File: src/rtl/robinho_pkg.sv
// Shared definitions for the robinho robot controller slice: robot state
// codes, claw command codes, default clock rate, status-vector width,
// the status uplink FSM encoding and a byte parity helper.
package robinho_pkg;

  localparam int CLK_HZ_DEF = 50_000_000;
  localparam int STATUS_W   = 7;

  typedef enum logic [2:0] {
    ST_INIT    = 3'd0,
    ST_STOP    = 3'd1,
    ST_FORWARD = 3'd2,
    ST_TURN    = 3'd3,
    ST_CLAWD   = 3'd4,
    ST_CLAWU   = 3'd5
  } robot_state_t;

  typedef enum logic [1:0] {
    C_UP   = 2'd0,
    C_DOWN = 2'd1,
    C_STOP = 2'd2
  } claw_cmd_t;

  typedef enum logic [2:0] {
    TX_IDLE   = 3'd0,
    TX_START  = 3'd1,
    TX_DATA   = 3'd2,
    TX_PARITY = 3'd3,
    TX_STOP   = 3'd4
  } tx_state_t;

  // Even parity bit over one UART payload byte.
  function automatic logic even_parity(input logic [7:0] data);
    return ^data;
  endfunction

endpackage

File: src/rtl/uart_baud_tick.sv
// Bit-period timer for the status uplink. Counts 0..BAUD_DIV-1 and raises a
// registered one-cycle tick during the last cycle of each bit period.
// restart holds the count at zero so the next period begins cleanly.
// BAUD_DIV must be at least 2.
module uart_baud_tick #(
  parameter int BAUD_DIV = 434
) (
  input  logic clk,
  input  logic rst,
  input  logic restart,
  output logic tick
);

  localparam int CNT_W = (BAUD_DIV > 1) ? $clog2(BAUD_DIV) : 1;
  localparam logic [CNT_W-1:0] CNT_LAST = CNT_W'(BAUD_DIV - 1);
  localparam logic [CNT_W-1:0] CNT_ONE  = CNT_W'(1);

  logic [CNT_W-1:0] cnt_r;
  logic [CNT_W-1:0] cnt_next_s;
  logic             tick_r;

  // Next count: hold at zero on restart, otherwise wrap at the period end.
  always_comb begin
    cnt_next_s = cnt_r;
    if (restart) begin
      cnt_next_s = '0;
    end else if (cnt_r == CNT_LAST) begin
      cnt_next_s = '0;
    end else begin
      cnt_next_s = cnt_r + CNT_ONE;
    end
  end

  // Counter and tick registers; tick is high exactly when the count sits at the last value.
  always_ff @(posedge clk) begin
    if (rst) begin
      cnt_r  <= '0;
      tick_r <= 1'b0;
    end else begin
      cnt_r  <= cnt_next_s;
      tick_r <= (!restart) && (cnt_next_s == CNT_LAST);
    end
  end

  assign tick = tick_r;

endmodule

File: src/rtl/robot_status_tx.sv
// FPGA-to-Pi status uplink. Sends {state_code, claw_dir, obj_in_sight,
// obj_is_close, seq} as a UART frame on status change, heartbeat timeout or
// explicit request. Triggers seen while a frame is in flight are coalesced
// into one follow-up frame carrying the status current at the end of the stop bit.
// Build option: define ROBOT_STATUS_PARITY_EN to append an even parity bit
// (8E1, 11 bit times); otherwise frames are 8N1 (10 bit times).
module robot_status_tx
  import robinho_pkg::*;
#(
  parameter int CLK_HZ           = CLK_HZ_DEF,
  parameter int BAUD             = 115200,
  parameter int HEARTBEAT_CYCLES = 50_000_000
) (
  input  logic        clk,
  input  logic        rst,
  input  logic [2:0]  state_code,
  input  logic [1:0]  claw_dir,
  input  logic        obj_in_sight,
  input  logic        obj_is_close,
  input  logic        send_req,
  output logic        tx,
  output logic        busy,
  output logic [15:0] frames_sent
);

  localparam int BAUD_DIV = (CLK_HZ + BAUD / 2) / BAUD;
  localparam int HB_W     = $clog2(HEARTBEAT_CYCLES + 1);
  localparam logic [HB_W-1:0] HB_LAST = HB_W'(HEARTBEAT_CYCLES - 1);
  localparam logic [HB_W-1:0] HB_ONE  = HB_W'(1);

  logic [STATUS_W-1:0] status_s;
  logic [STATUS_W-1:0] last_sent_r;
  tx_state_t           state_r;
  tx_state_t           state_next_s;
  logic [2:0]          bit_idx_r;
  logic [2:0]          bit_idx_next_s;
  logic [7:0]          frame_byte_r;
  logic [HB_W-1:0]     hb_cnt_r;
  logic [15:0]         frames_r;
  logic                first_r;
  logic                pending_r;
  logic                seq_r;
  logic                tx_r;
  logic                busy_r;
  logic                tx_next_s;
  logic                busy_next_s;
  logic                tick_s;
  logic                restart_s;
  logic                trig_s;
  logic                start_frame_s;
  logic                frame_done_s;
  logic                seq_next_s;

  assign status_s      = {state_code, claw_dir, obj_in_sight, obj_is_close};
  assign trig_s        = first_r | (status_s != last_sent_r) | send_req | (hb_cnt_r == HB_LAST);
  assign restart_s     = (state_r == TX_IDLE);
  assign frame_done_s  = (state_r == TX_STOP) && tick_s;
  assign start_frame_s = (state_next_s == TX_START) && (state_r != TX_START);
  assign seq_next_s    = frame_done_s ? ~seq_r : seq_r;

  uart_baud_tick #(
    .BAUD_DIV (BAUD_DIV)
  ) u_baud (
    .clk     (clk),
    .rst     (rst),
    .restart (restart_s),
    .tick    (tick_s)
  );

  // Shift FSM state register together with the registered line outputs.
  always_ff @(posedge clk) begin
    if (rst) begin
      state_r <= TX_IDLE;
      tx_r    <= 1'b1;
      busy_r  <= 1'b0;
    end else begin
      state_r <= state_next_s;
      tx_r    <= tx_next_s;
      busy_r  <= busy_next_s;
    end
  end

  // Next-state logic: advance one bit per tick, chain straight into a new frame if owed.
  always_comb begin
    state_next_s   = state_r;
    bit_idx_next_s = bit_idx_r;
    case (state_r)
      TX_IDLE: begin
        if (trig_s) begin
          state_next_s = TX_START;
        end else begin
          state_next_s = TX_IDLE;
        end
      end
      TX_START: begin
        if (tick_s) begin
          state_next_s   = TX_DATA;
          bit_idx_next_s = 3'd0;
        end else begin
          state_next_s = TX_START;
        end
      end
      TX_DATA: begin
        if (tick_s) begin
          if (bit_idx_r == 3'd7) begin
`ifdef ROBOT_STATUS_PARITY_EN
            state_next_s = TX_PARITY;
`else
            state_next_s = TX_STOP;
`endif
          end else begin
            bit_idx_next_s = bit_idx_r + 3'd1;
          end
        end else begin
          state_next_s = TX_DATA;
        end
      end
      TX_PARITY: begin
        if (tick_s) begin
          state_next_s = TX_STOP;
        end else begin
          state_next_s = TX_PARITY;
        end
      end
      TX_STOP: begin
        if (tick_s) begin
          if (pending_r || trig_s) begin
            state_next_s = TX_START;
          end else begin
            state_next_s = TX_IDLE;
          end
        end else begin
          state_next_s = TX_STOP;
        end
      end
      default: begin
        state_next_s = TX_IDLE;
      end
    endcase
  end

  // Output decode for the state being entered, so tx and busy change on the same edge as the state.
  always_comb begin
    tx_next_s   = 1'b1;
    busy_next_s = (state_next_s != TX_IDLE);
    case (state_next_s)
      TX_IDLE:   tx_next_s = 1'b1;
      TX_START:  tx_next_s = 1'b0;
      TX_DATA:   tx_next_s = frame_byte_r[bit_idx_next_s];
      TX_PARITY: tx_next_s = even_parity(frame_byte_r);
      TX_STOP:   tx_next_s = 1'b1;
      default:   tx_next_s = 1'b1;
    endcase
  end

  // Frame snapshot, trigger bookkeeping, heartbeat and completed-frame counters.
  always_ff @(posedge clk) begin
    if (rst) begin
      bit_idx_r    <= 3'd0;
      frame_byte_r <= 8'd0;
      last_sent_r  <= '0;
      hb_cnt_r     <= '0;
      frames_r     <= 16'd0;
      first_r      <= 1'b1;
      pending_r    <= 1'b0;
      seq_r        <= 1'b0;
    end else begin
      bit_idx_r <= bit_idx_next_s;
      if (start_frame_s) begin
        frame_byte_r <= {status_s, seq_next_s};
        last_sent_r  <= status_s;
        first_r      <= 1'b0;
        hb_cnt_r     <= '0;
        pending_r    <= 1'b0;
      end else begin
        if (hb_cnt_r != HB_LAST) begin
          hb_cnt_r <= hb_cnt_r + HB_ONE;
        end
        if ((state_r != TX_IDLE) && trig_s) begin
          pending_r <= 1'b1;
        end
      end
      if (frame_done_s) begin
        frames_r <= frames_r + 16'd1;
        seq_r    <= ~seq_r;
      end
    end
  end

  assign tx          = tx_r;
  assign busy        = busy_r;
  assign frames_sent = frames_r;

endmodule

File: config.mk
export PLATFORM = asap7
export DESIGN_NAME = robot_status_tx
export DESIGN_NICKNAME = d
export VERILOG_FILES = /design/src/rtl/robinho_pkg.sv /design/src/rtl/uart_baud_tick.sv /design/src/rtl/robot_status_tx.sv
export SDC_FILE = /design/constraint.sdc
export NUM_CORES = 1
export LEC_CHECK = 0
export BUFFER_PORTS_ARGS = -buffer_cell BUFx2_ASAP7_75t_R
export CAP_MARGIN = 20
export CORE_UTILIZATION = 45
export CORNER = WC
export DETAILED_ROUTE_END_ITERATION = 6
export GPL_ROUTABILITY_DRIVEN = 0
export PLACE_DENSITY_LB_ADDON = 0.25
export SLEW_MARGIN = 5
export SYNTH_ARGS = -nofsm -noshare
export SYNTH_HDL_FRONTEND = slang
export SYNTH_SLANG_ARGS = --single-unit
File: constraint.sdc
# times in ps, capacitances in fF
create_clock -name clk -period 665 [get_ports clk]
set_clock_uncertainty 5 [all_clocks]
set_input_delay 99.75 -clock clk [delete_from_list [all_inputs] [get_ports clk]]
set_output_delay 99.75 -clock clk [all_outputs]
set_load 0.5 [all_outputs]
# Word level (Yosys, flattened, before mapping)
# Cells that the tools add are included.
dict set report word_totals {
  latchBits 0
  rom_bits 0
  wordCells 65
  memories 0
  mem_bits_rw 0
  input_bits 10
  out_inout_bits 18
  reg_bits 78
}
dict set report op_classes {
  order_cmp 1
  n_reduce_logical 11
  bitwise_logic 4
  div_mod_pow 0
  n_mul 0
  mux 18
  shift 0
  eq_ne 14
  n_addsub 4
}
# cell n
set op_table {}
lappend op_table {{adder 26 x 1 -> 26 bit, second input constant} 1}
lappend op_table {{== test 26 bit, second input constant} 1}
lappend op_table {{inequality test 26 bit, second input constant} 1}
lappend op_table {{2-to-1 mux 3 bit} 7}
lappend op_table {{== test 9 bit, second input constant} 2}
lappend op_table {{2-to-1 mux 9 bit} 2}
lappend op_table {{adder 16 x 1 -> 16 bit, second input constant} 1}
lappend op_table {{one-hot mux 3 bit (5 select lines)} 1}
lappend op_table {{== test 3 x 2 -> 1 bit, second input constant} 4}
lappend op_table {{adder 9 x 1 -> 9 bit, second input constant} 1}
lappend op_table {{parity 8 bit} 1}
lappend op_table {{inequality test 7 bit} 1}
lappend op_table {{== test 3 x 1 -> 1 bit, second input constant} 2}
lappend op_table {{== test 3 bit, second input constant} 2}
lappend op_table {{one-hot mux 3 bit (2 select lines)} 1}
lappend op_table {{nonzero test 3 bit} 2}
lappend op_table {{logical AND 1 bit} 4}
lappend op_table {{less-than comparator 3 x 4 -> 1 bit, second input constant} 1}
lappend op_table {{2-to-1 mux 1 bit} 4}
lappend op_table {{adder 3 x 1 -> 3 bit, second input constant} 1}
lappend op_table {{binary-select mux 1 bit (select 3 bit)} 1}
lappend op_table {{zero test 3 bit} 1}
lappend op_table {{inequality test 3 x 1 -> 1 bit, second input constant} 1}
lappend op_table {{OR 1 bit} 3}
lappend op_table {{other kinds (6)} 6}

# Depth between registers and ports, before layout
# Gate-level depths: netlist of the first run.
dict set report logic_depth {
  depth_word 11
  depth_mapped 10
  ltp_nobuf 7
}

# Cells and area by module
# A second synthesis of the first run with hierarchy kept.
dict set report hier_totals {
  hier_cells 417
  area_unflattened_um2 53.684
}
# mod cells_per_inst area_per_inst_um2 n_inst
set modules_own_cells {}
lappend modules_own_cells {robot_status_tx 369 46.904 1}
lappend modules_own_cells {uart_baud_tick 48 6.780 1}

# Worst setup path before layout of the first run
# Ideal clock, no wire load.
dict set report synth_path {
  path_type {reg-to-reg}
  start {register hb_cnt_r[1]}
  end {register hb_cnt_r[23]}
  required_time_ps 630.9
  path_stages_with_launch 10
  arrival_ps 604.9
  n_path_buf 2
  slack_ps 25.9
  path_cell_list {DFFHQNx1 OR5x2 OR5x1 BUFx6f OR4x2 OR3x1 BUFx6f OR5x1 NAND2x1 AND3x2}
}
dict set report synth_between {
  elab_chain_cells 9
  word_cells_on_any_way 12
}
# item line
set synth_rtl {}
lappend synth_rtl {{start: declaration} robot_status_tx.sv:38} ;# logic [HB_W-1:0] hb_cnt_r;
lappend synth_rtl {{start signal: assignment} robot_status_tx.sv:177} ;# hb_cnt_r <= hb_cnt_r + HB_ONE;
lappend synth_rtl {{== test 26 bit} robot_status_tx.sv:55} ;# assign trig_s = first_r | (status_s != last_sent_r) | send_req | (hb_cnt_r == HB_LAST);
lappend synth_rtl {{OR 1 bit} robot_status_tx.sv:55}
lappend synth_rtl {{logical OR 1 bit} robot_status_tx.sv:127} ;# if (pending_r || trig_s) begin
lappend synth_rtl {{2-to-1 mux 1 bit} robot_status_tx.sv:127}
lappend synth_rtl {{2-to-1 mux 3 bit} robot_status_tx.sv:126} ;# if (tick_s) begin
lappend synth_rtl {{one-hot mux 3 bit (5 select lines)} robot_status_tx.sv:87} ;# case (state_r)
lappend synth_rtl {{== test 3 x 1 -> 1 bit} robot_status_tx.sv:58} ;# assign start_frame_s = (state_next_s == TX_START) && (state_r != TX_START);
lappend synth_rtl {{logical AND 1 bit} robot_status_tx.sv:58}
lappend synth_rtl {{OR reduction 2 bit (no line)} -}
# Parallel ways exist; a longest one is shown, timed or not.
# A chain may end at the register's enable or synchronous reset.

# Final worst setup path of the first run
dict set report layout_path {
  start {register hb_cnt_r[3]}
  end {register hb_cnt_r[23]}
}
# The elaborated chain is that of the path after synthesis.

==> metrics.txt, run 1 <==
worst hold-check path type input pin to flip-flop; Syn Std Cell Area 52.0 sq um; Die Area 163 sq um; Synth Area per Inst 0.130 sq um; CTS root buffer BUFx4; Critical Path Most Common Cell OR5x1; sequential area share after synthesis 0.398; I/O pin count 28; PortBufs 27; post-route setup TNS 0 ps; vias in the first global route 3071; leading post-synthesis cells by cell area DFFHQNx1 40%, AND3x1 6.6%, NAND2x1 5.7%, XOR2x2 5.2%, OR3x1 5.2%; Fmax 1.59 GHz; headroom to the max-slew limit 0.446; largest net degree at the start of global routing 35; total wire length 798 um; DRC 0; Bufs on Longest Clock Path 2; M4 wire len 48 um; Netlist cell types 31; Cells after DPL 486; area leader, netlist DFFHQNx1; Worst Path Buf+Inv 0; fraction of final layout cells with drive strength greater than 1 0.323; Slowest cell on crit path OR5x2; ys async rst share 0; wire per inst 1.59 um; Final HPWL DP 578 um; die height 12.8 um; final worst path period need 628 ps; CP peak stage delay 107 ps; Synth-to-Final Area Change 10.3%; initial core utilization 0.462; final setup fails 0; n_diodes 0; Antenna Nets Post-Route 0; CTS buffer count 9; worst r2r src hb_cnt_r[3]; total congestion overflow 0; final cycle utilization of the critical path 0.944; Tot Pwr 0.217 mW; Pwr Density 3780 nW/um^2; most common cell in the synthesized netlist DFFHQNx1; Critical Path End Type flip-flop; CTS resizes 0; top-area cell type share of the netlist area 0.398; TritonCTS clock tree done; Reg2Reg Setup Slack 37 ps; worst skew pair latency 91 ps; RSZ-0062 raised after global routing no; MaxCap Viol Count 0; worst r2r path cells 7; Crit Path Max Fanout 9; Critical Path RT 730 ps; clock slew at reported path FFs 35 ps; R2R Path End hb_cnt_r[23]; final hold vios 0; crit-path cells OR5x2 -> OR5x1 -> OR4x2 -> OR3x1 -> OR5x1 -> NAND2x1 -> AND3x2; maximum VDD drop 2.63 mV; post-CTS setup buffers 0; Crit path depth 7; Slew @ Worst Pin 177 ps; WL M2 349 um; hold buffer count at cts 0; H-tree Lvls 3; Finished Layout Cells 502; synthesized flop and latch total 71; clock sinks 71; Final WS setup 37.4 ps; drt initial violations 61; CP top delay family simple AND/OR/NAND/NOR gates; CP arrival 692 ps; hold path startpoint state_code[2]; num rows 39; CP Launch Type flip-flop; M3 routed WL 374 um; Pins Over Slew Limit 0; Min Hold Slack 53.8 ps; Core Box Area 113 sq um; status finished clean; Top FF cell, synth DFFHQNx1; Nets 429; crit path capture hb_cnt_r[23]; vias 3258; Setup CP Type flip-flop to flip-flop; Vias/cell 6.49; Ys Warns 1; syn_nets 409; top cells by count, synth 71 x DFFHQNx1, 41 x INVx1, 39 x AND3x1, 34 x NAND2x1, 31 x OR3x1; TritonRoute pass-1 iters 2; pre-CTS setup slack 43.0 ps; Synth Instances 399; crit path from hb_cnt_r[3]; first-pass GRT wire length 1340 um; overall routing resource usage 0.0616; Leakage Power 732 nW; Die X 12.8 um
[per-stage QoR]
step | instance area (sq um) | util
final | 57.4 | 0.509
after global routing | 57.4 | 0.509
after CTS | 57.4 | 0.509
after detailed placement | 54.8 | 0.486
after global placement | 54.8 | 0.486
after floorplan | 52.0 | -
[registers in the layout (all words and copies together), names as in the netlist]
signal and flops:
tx 1, first_r 1, bit_idx_r 3, u_baud.tick 1, busy 1, hb_cnt_r 26, pending_r 1, u_baud.cnt_r 9
frames_sent 16, state_r 3, seq_r 1, last_sent_r 7, frame_byte_r 1
[final cells by class]
type                    instances  area [sq um]
fillers                       593          55.2
multi-input cells             259          27.3
flip-flops and latches         71          20.7
repair buffers                 37          2.70
clock buffers                  15          2.52
well taps                      78          2.27
inverters                      41          1.79
clock inverters                 1        0.0729
[cells in the final DEF, fill, tap and decap left out, types with 6 or more instances in the layout]
cell type,synthesis,routed
AND2x2,12,12
AND3x1,39,39
AO21x1,8,8
AOI21x1,9,9
BUFx2,25,37
BUFx4,0,9
DFFHQNx1,71,71
INVx1,41,41
NAND2x1,34,34
NOR2x1,12,12
OA211x2,13,13
OA21x2,7,7
OAI21x1,17,17
OR2x2,12,12
OR3x1,31,31
OR4x1,9,9
OR5x1,6,6
XNOR2x2,14,14
XOR2x2,17,17
[power breakdown]
group	leakage, nW	internal (mW)	switching [mW]	total (mW)
logic	498	0.0101	0.00732	0.0179
registers	184	0.101	0.00228	0.104
clock network	50.3	0.0599	0.0354	0.0954
[worst min path at each step]
stage               depth (start not counted)  slack, ps             end
finish                                      2         54  last_sent_r[6]
global route                                2         47  last_sent_r[6]
CTS                                         2         51  last_sent_r[6]
detailed placement                          2         96    hb_cnt_r[23]
global placement                            2         95         first_r
floorplan                                   1         88      state_r[2]
[per-layer routing]
metal / share of wire / up-vias / global-route usage
M1: - / 1380 / -
M6: 0 / 0 / 0
M7: 0 / - / 0
M2: 0.44 / 1737 / 0.148
M3: 0.47 / 109 / 0.112
M4: 0.060 / 32 / 0.0182
M5: 0.033 / 0 / 0.0258
[cells by family after synthesis]
| kind of cell | count (synthesis) | share of synthesized area |
|---|---|---|
| DFF | 71 | 0.398 |
| buffers and inverters | 69 | 0.0774 |
| AOI/OAI and AO/OA | 58 | 0.129 |
| xor gates and xnor gates | 32 | 0.0989 |
| and+or+nand+nor | 169 | 0.297 |
[worst reg2reg max path: stages, from the launching register on]
cell      delay [ps]
DFFHQNx1          92
OR5x2            108
OR5x1             84
OR4x2             79
OR3x1             83
OR5x1             92
NAND2x1           23
AND3x2            43
Power figures use the tool's default switching activity.
==> run 2: changes to the inputs <==
PLACE_DENSITY_LB_ADDON = 0.2   (was 0.25)
==> run 2 against run 1 <==
Net effect: critical path depth did not move; largest power group unchanged; count of clock-buffer cells in the layout stayed put; global-route usage rose by 0.10 points; clock power fell by 23%; cell count is the same; maximum frequency rose by 2.0%; cell area fell by 1.2%; core utilization decreased by 0.60 points; routed wire length rose by 1.0%; non-clock buffer count unchanged; combinational power about the same; total power fell by 9.9%.
==> metrics.txt, run 2 (synthesis results as in run 1) <==
status finished clean; largest register by flop count hb_cnt_r; fillers 602; final worst path period need 615 ps; Vias/cell 6.57; I/O pin count 28; headroom to the max-slew limit 0.440; H-tree Lvls 3; Die Area 163 sq um; Setup CP Type flip-flop to flip-flop; Core Box Area 113 sq um; Pins Over Slew Limit 0; Nets 429; M3 routed WL 371 um; Die X 12.8 um; vias 3298; Worst Path Buf+Inv 0; post-CTS setup buffers 0; drt initial violations 56; clock sinks 71; routing usage on M4 0.0274; PortBufs 27; n_diodes 0; Crit Path Max Fanout 7; total wire length 806 um; Slew @ Worst Pin 179 ps; Slowest cell on crit path OR5x2; Antenna Nets Post-Route 0; Crit path depth 7; most common cell after layout, fill and taps aside DFFHQNx1; M2 Usage GRT 0.142; post-route setup TNS 0 ps; total congestion overflow 0; CTS resizes 0; gr busiest metal M2; overall routing resource usage 0.0627; WL M2 360 um; final setup fails 0; largest net degree at the start of global routing 35; Critical Path RT 730 ps; clock slew at reported path FFs 33 ps; Final HPWL DP 578 um; maximum VDD drop 1.72 mV; final cycle utilization of the critical path 0.925; first-pass GRT wire length 1360 um; max FFs per register 26; M3 Use GR 0.118; final hold vios 0; Pwr Density 3450 nW/um^2; CP arrival 681 ps; Bufs on Longest Clock Path 2; Critical Path Most Common Cell OR5x1; CTS buffer count 9; fraction of final layout cells with drive strength greater than 1 0.323; DRC 0; worst skew pair latency 92 ps; wire per inst 1.61 um; CTS root buffer BUFx4; worst hold-check path type input pin to flip-flop; pre-CTS setup slack 51.3 ps; initial core utilization 0.462; hold buffer count at cts 0; hold path cells 2; Synth-to-Final Area Change 8.97%; CP peak stage delay 104 ps; RSZ-0062 raised after global routing no; CP Launch Type flip-flop; Final WS setup 49.6 ps; MaxCap Viol Count 0; num rows 39; crit-path cells OR5x2 -> OR5x1 -> OR4x2 -> OR3x1 -> OR5x1 -> NAND2x1 -> AND3x2; die height 12.8 um; CP top delay family simple AND/OR/NAND/NOR gates; Critical Path End Type flip-flop; vias in the first global route 3219; worst r2r path cells 7; M4 wire len 49 um; Min Hold Slack 54.1 ps; Fmax 1.62 GHz; most frequent cells in the layout 71 x DFFHQNx1, 41 x INVx1, 39 x AND3x1, 39 x BUFx2, 34 x NAND2x1; TritonRoute pass-1 iters 3; Leakage Power 714 nW; TritonCTS clock tree done
[run 2: changes by cell type in the layout (fill, tap and decap cells not counted)]
| cell | delta |
|---|---|
| BUFx10 | -3 |
| BUFx4f | +2 |
| BUFx24 | -1 |
| BUFx2 | +2 |
[run 2: layer usage]
metal,vias up,part of all wire
M1,1379,-
M2,1800,0.45
M3,94,0.46
M4,25,0.061
M5,0,0.030
M6,0,0
M7,-,0
[run 2: report_power, final]
part / internal [mW] / total (mW) / switching (mW)
logic: 0.0102 / 0.0181 / 0.00742
registers: 0.101 / 0.104 / 0.00219
clock network: 0.0399 / 0.0737 / 0.0338
[run 2: worst reg2reg max path, delay by kind of cell, from the launching register on]
kind | cells | stage delay, ps
AND/OR/NAND/NOR | 7 | 490
flip-flops | 1 | 101
[run 2: worst paths after layout]
| check | slack [ps] | from | end |
|---|---|---|---|
| min | 54 | state_code[1] | last_sent_r[5] |
| max reg2reg | 50 | hb_cnt_r[1] | hb_cnt_r[23] |
| min reg2reg | 96 | first_r | first_r |
| max | 50 | hb_cnt_r[1] | hb_cnt_r[23] |
[run 2: cell type report]
| cell class | instances | area (sq um) | share of cell area |
|---|---|---|---|
| tap | 78 | 2.27 | 0.0401 |
| timing repair buffer | 37 | 2.70 | 0.0476 |
| clock inverter | 1 | 0.0729 | 0.00129 |
| inverter | 41 | 1.79 | 0.0316 |
| clock buffer | 15 | 1.85 | 0.0327 |
| multi-input combinational | 259 | 27.3 | 0.481 |
| sequential | 71 | 20.7 | 0.365 |
[run 2: metrics by stage]
step           power [mW]  cell area [sq um]  cells  utilization
2_1_floorplan       0.124               52.0    399            -
3_3_place_gp        0.125               54.8    486        0.486
3_5_place_dp        0.126               54.8    486        0.486
4_1_cts             0.197               56.7    502        0.503
5_1_grt             0.201               56.7    502        0.503
6_report            0.195               56.7    502        0.503
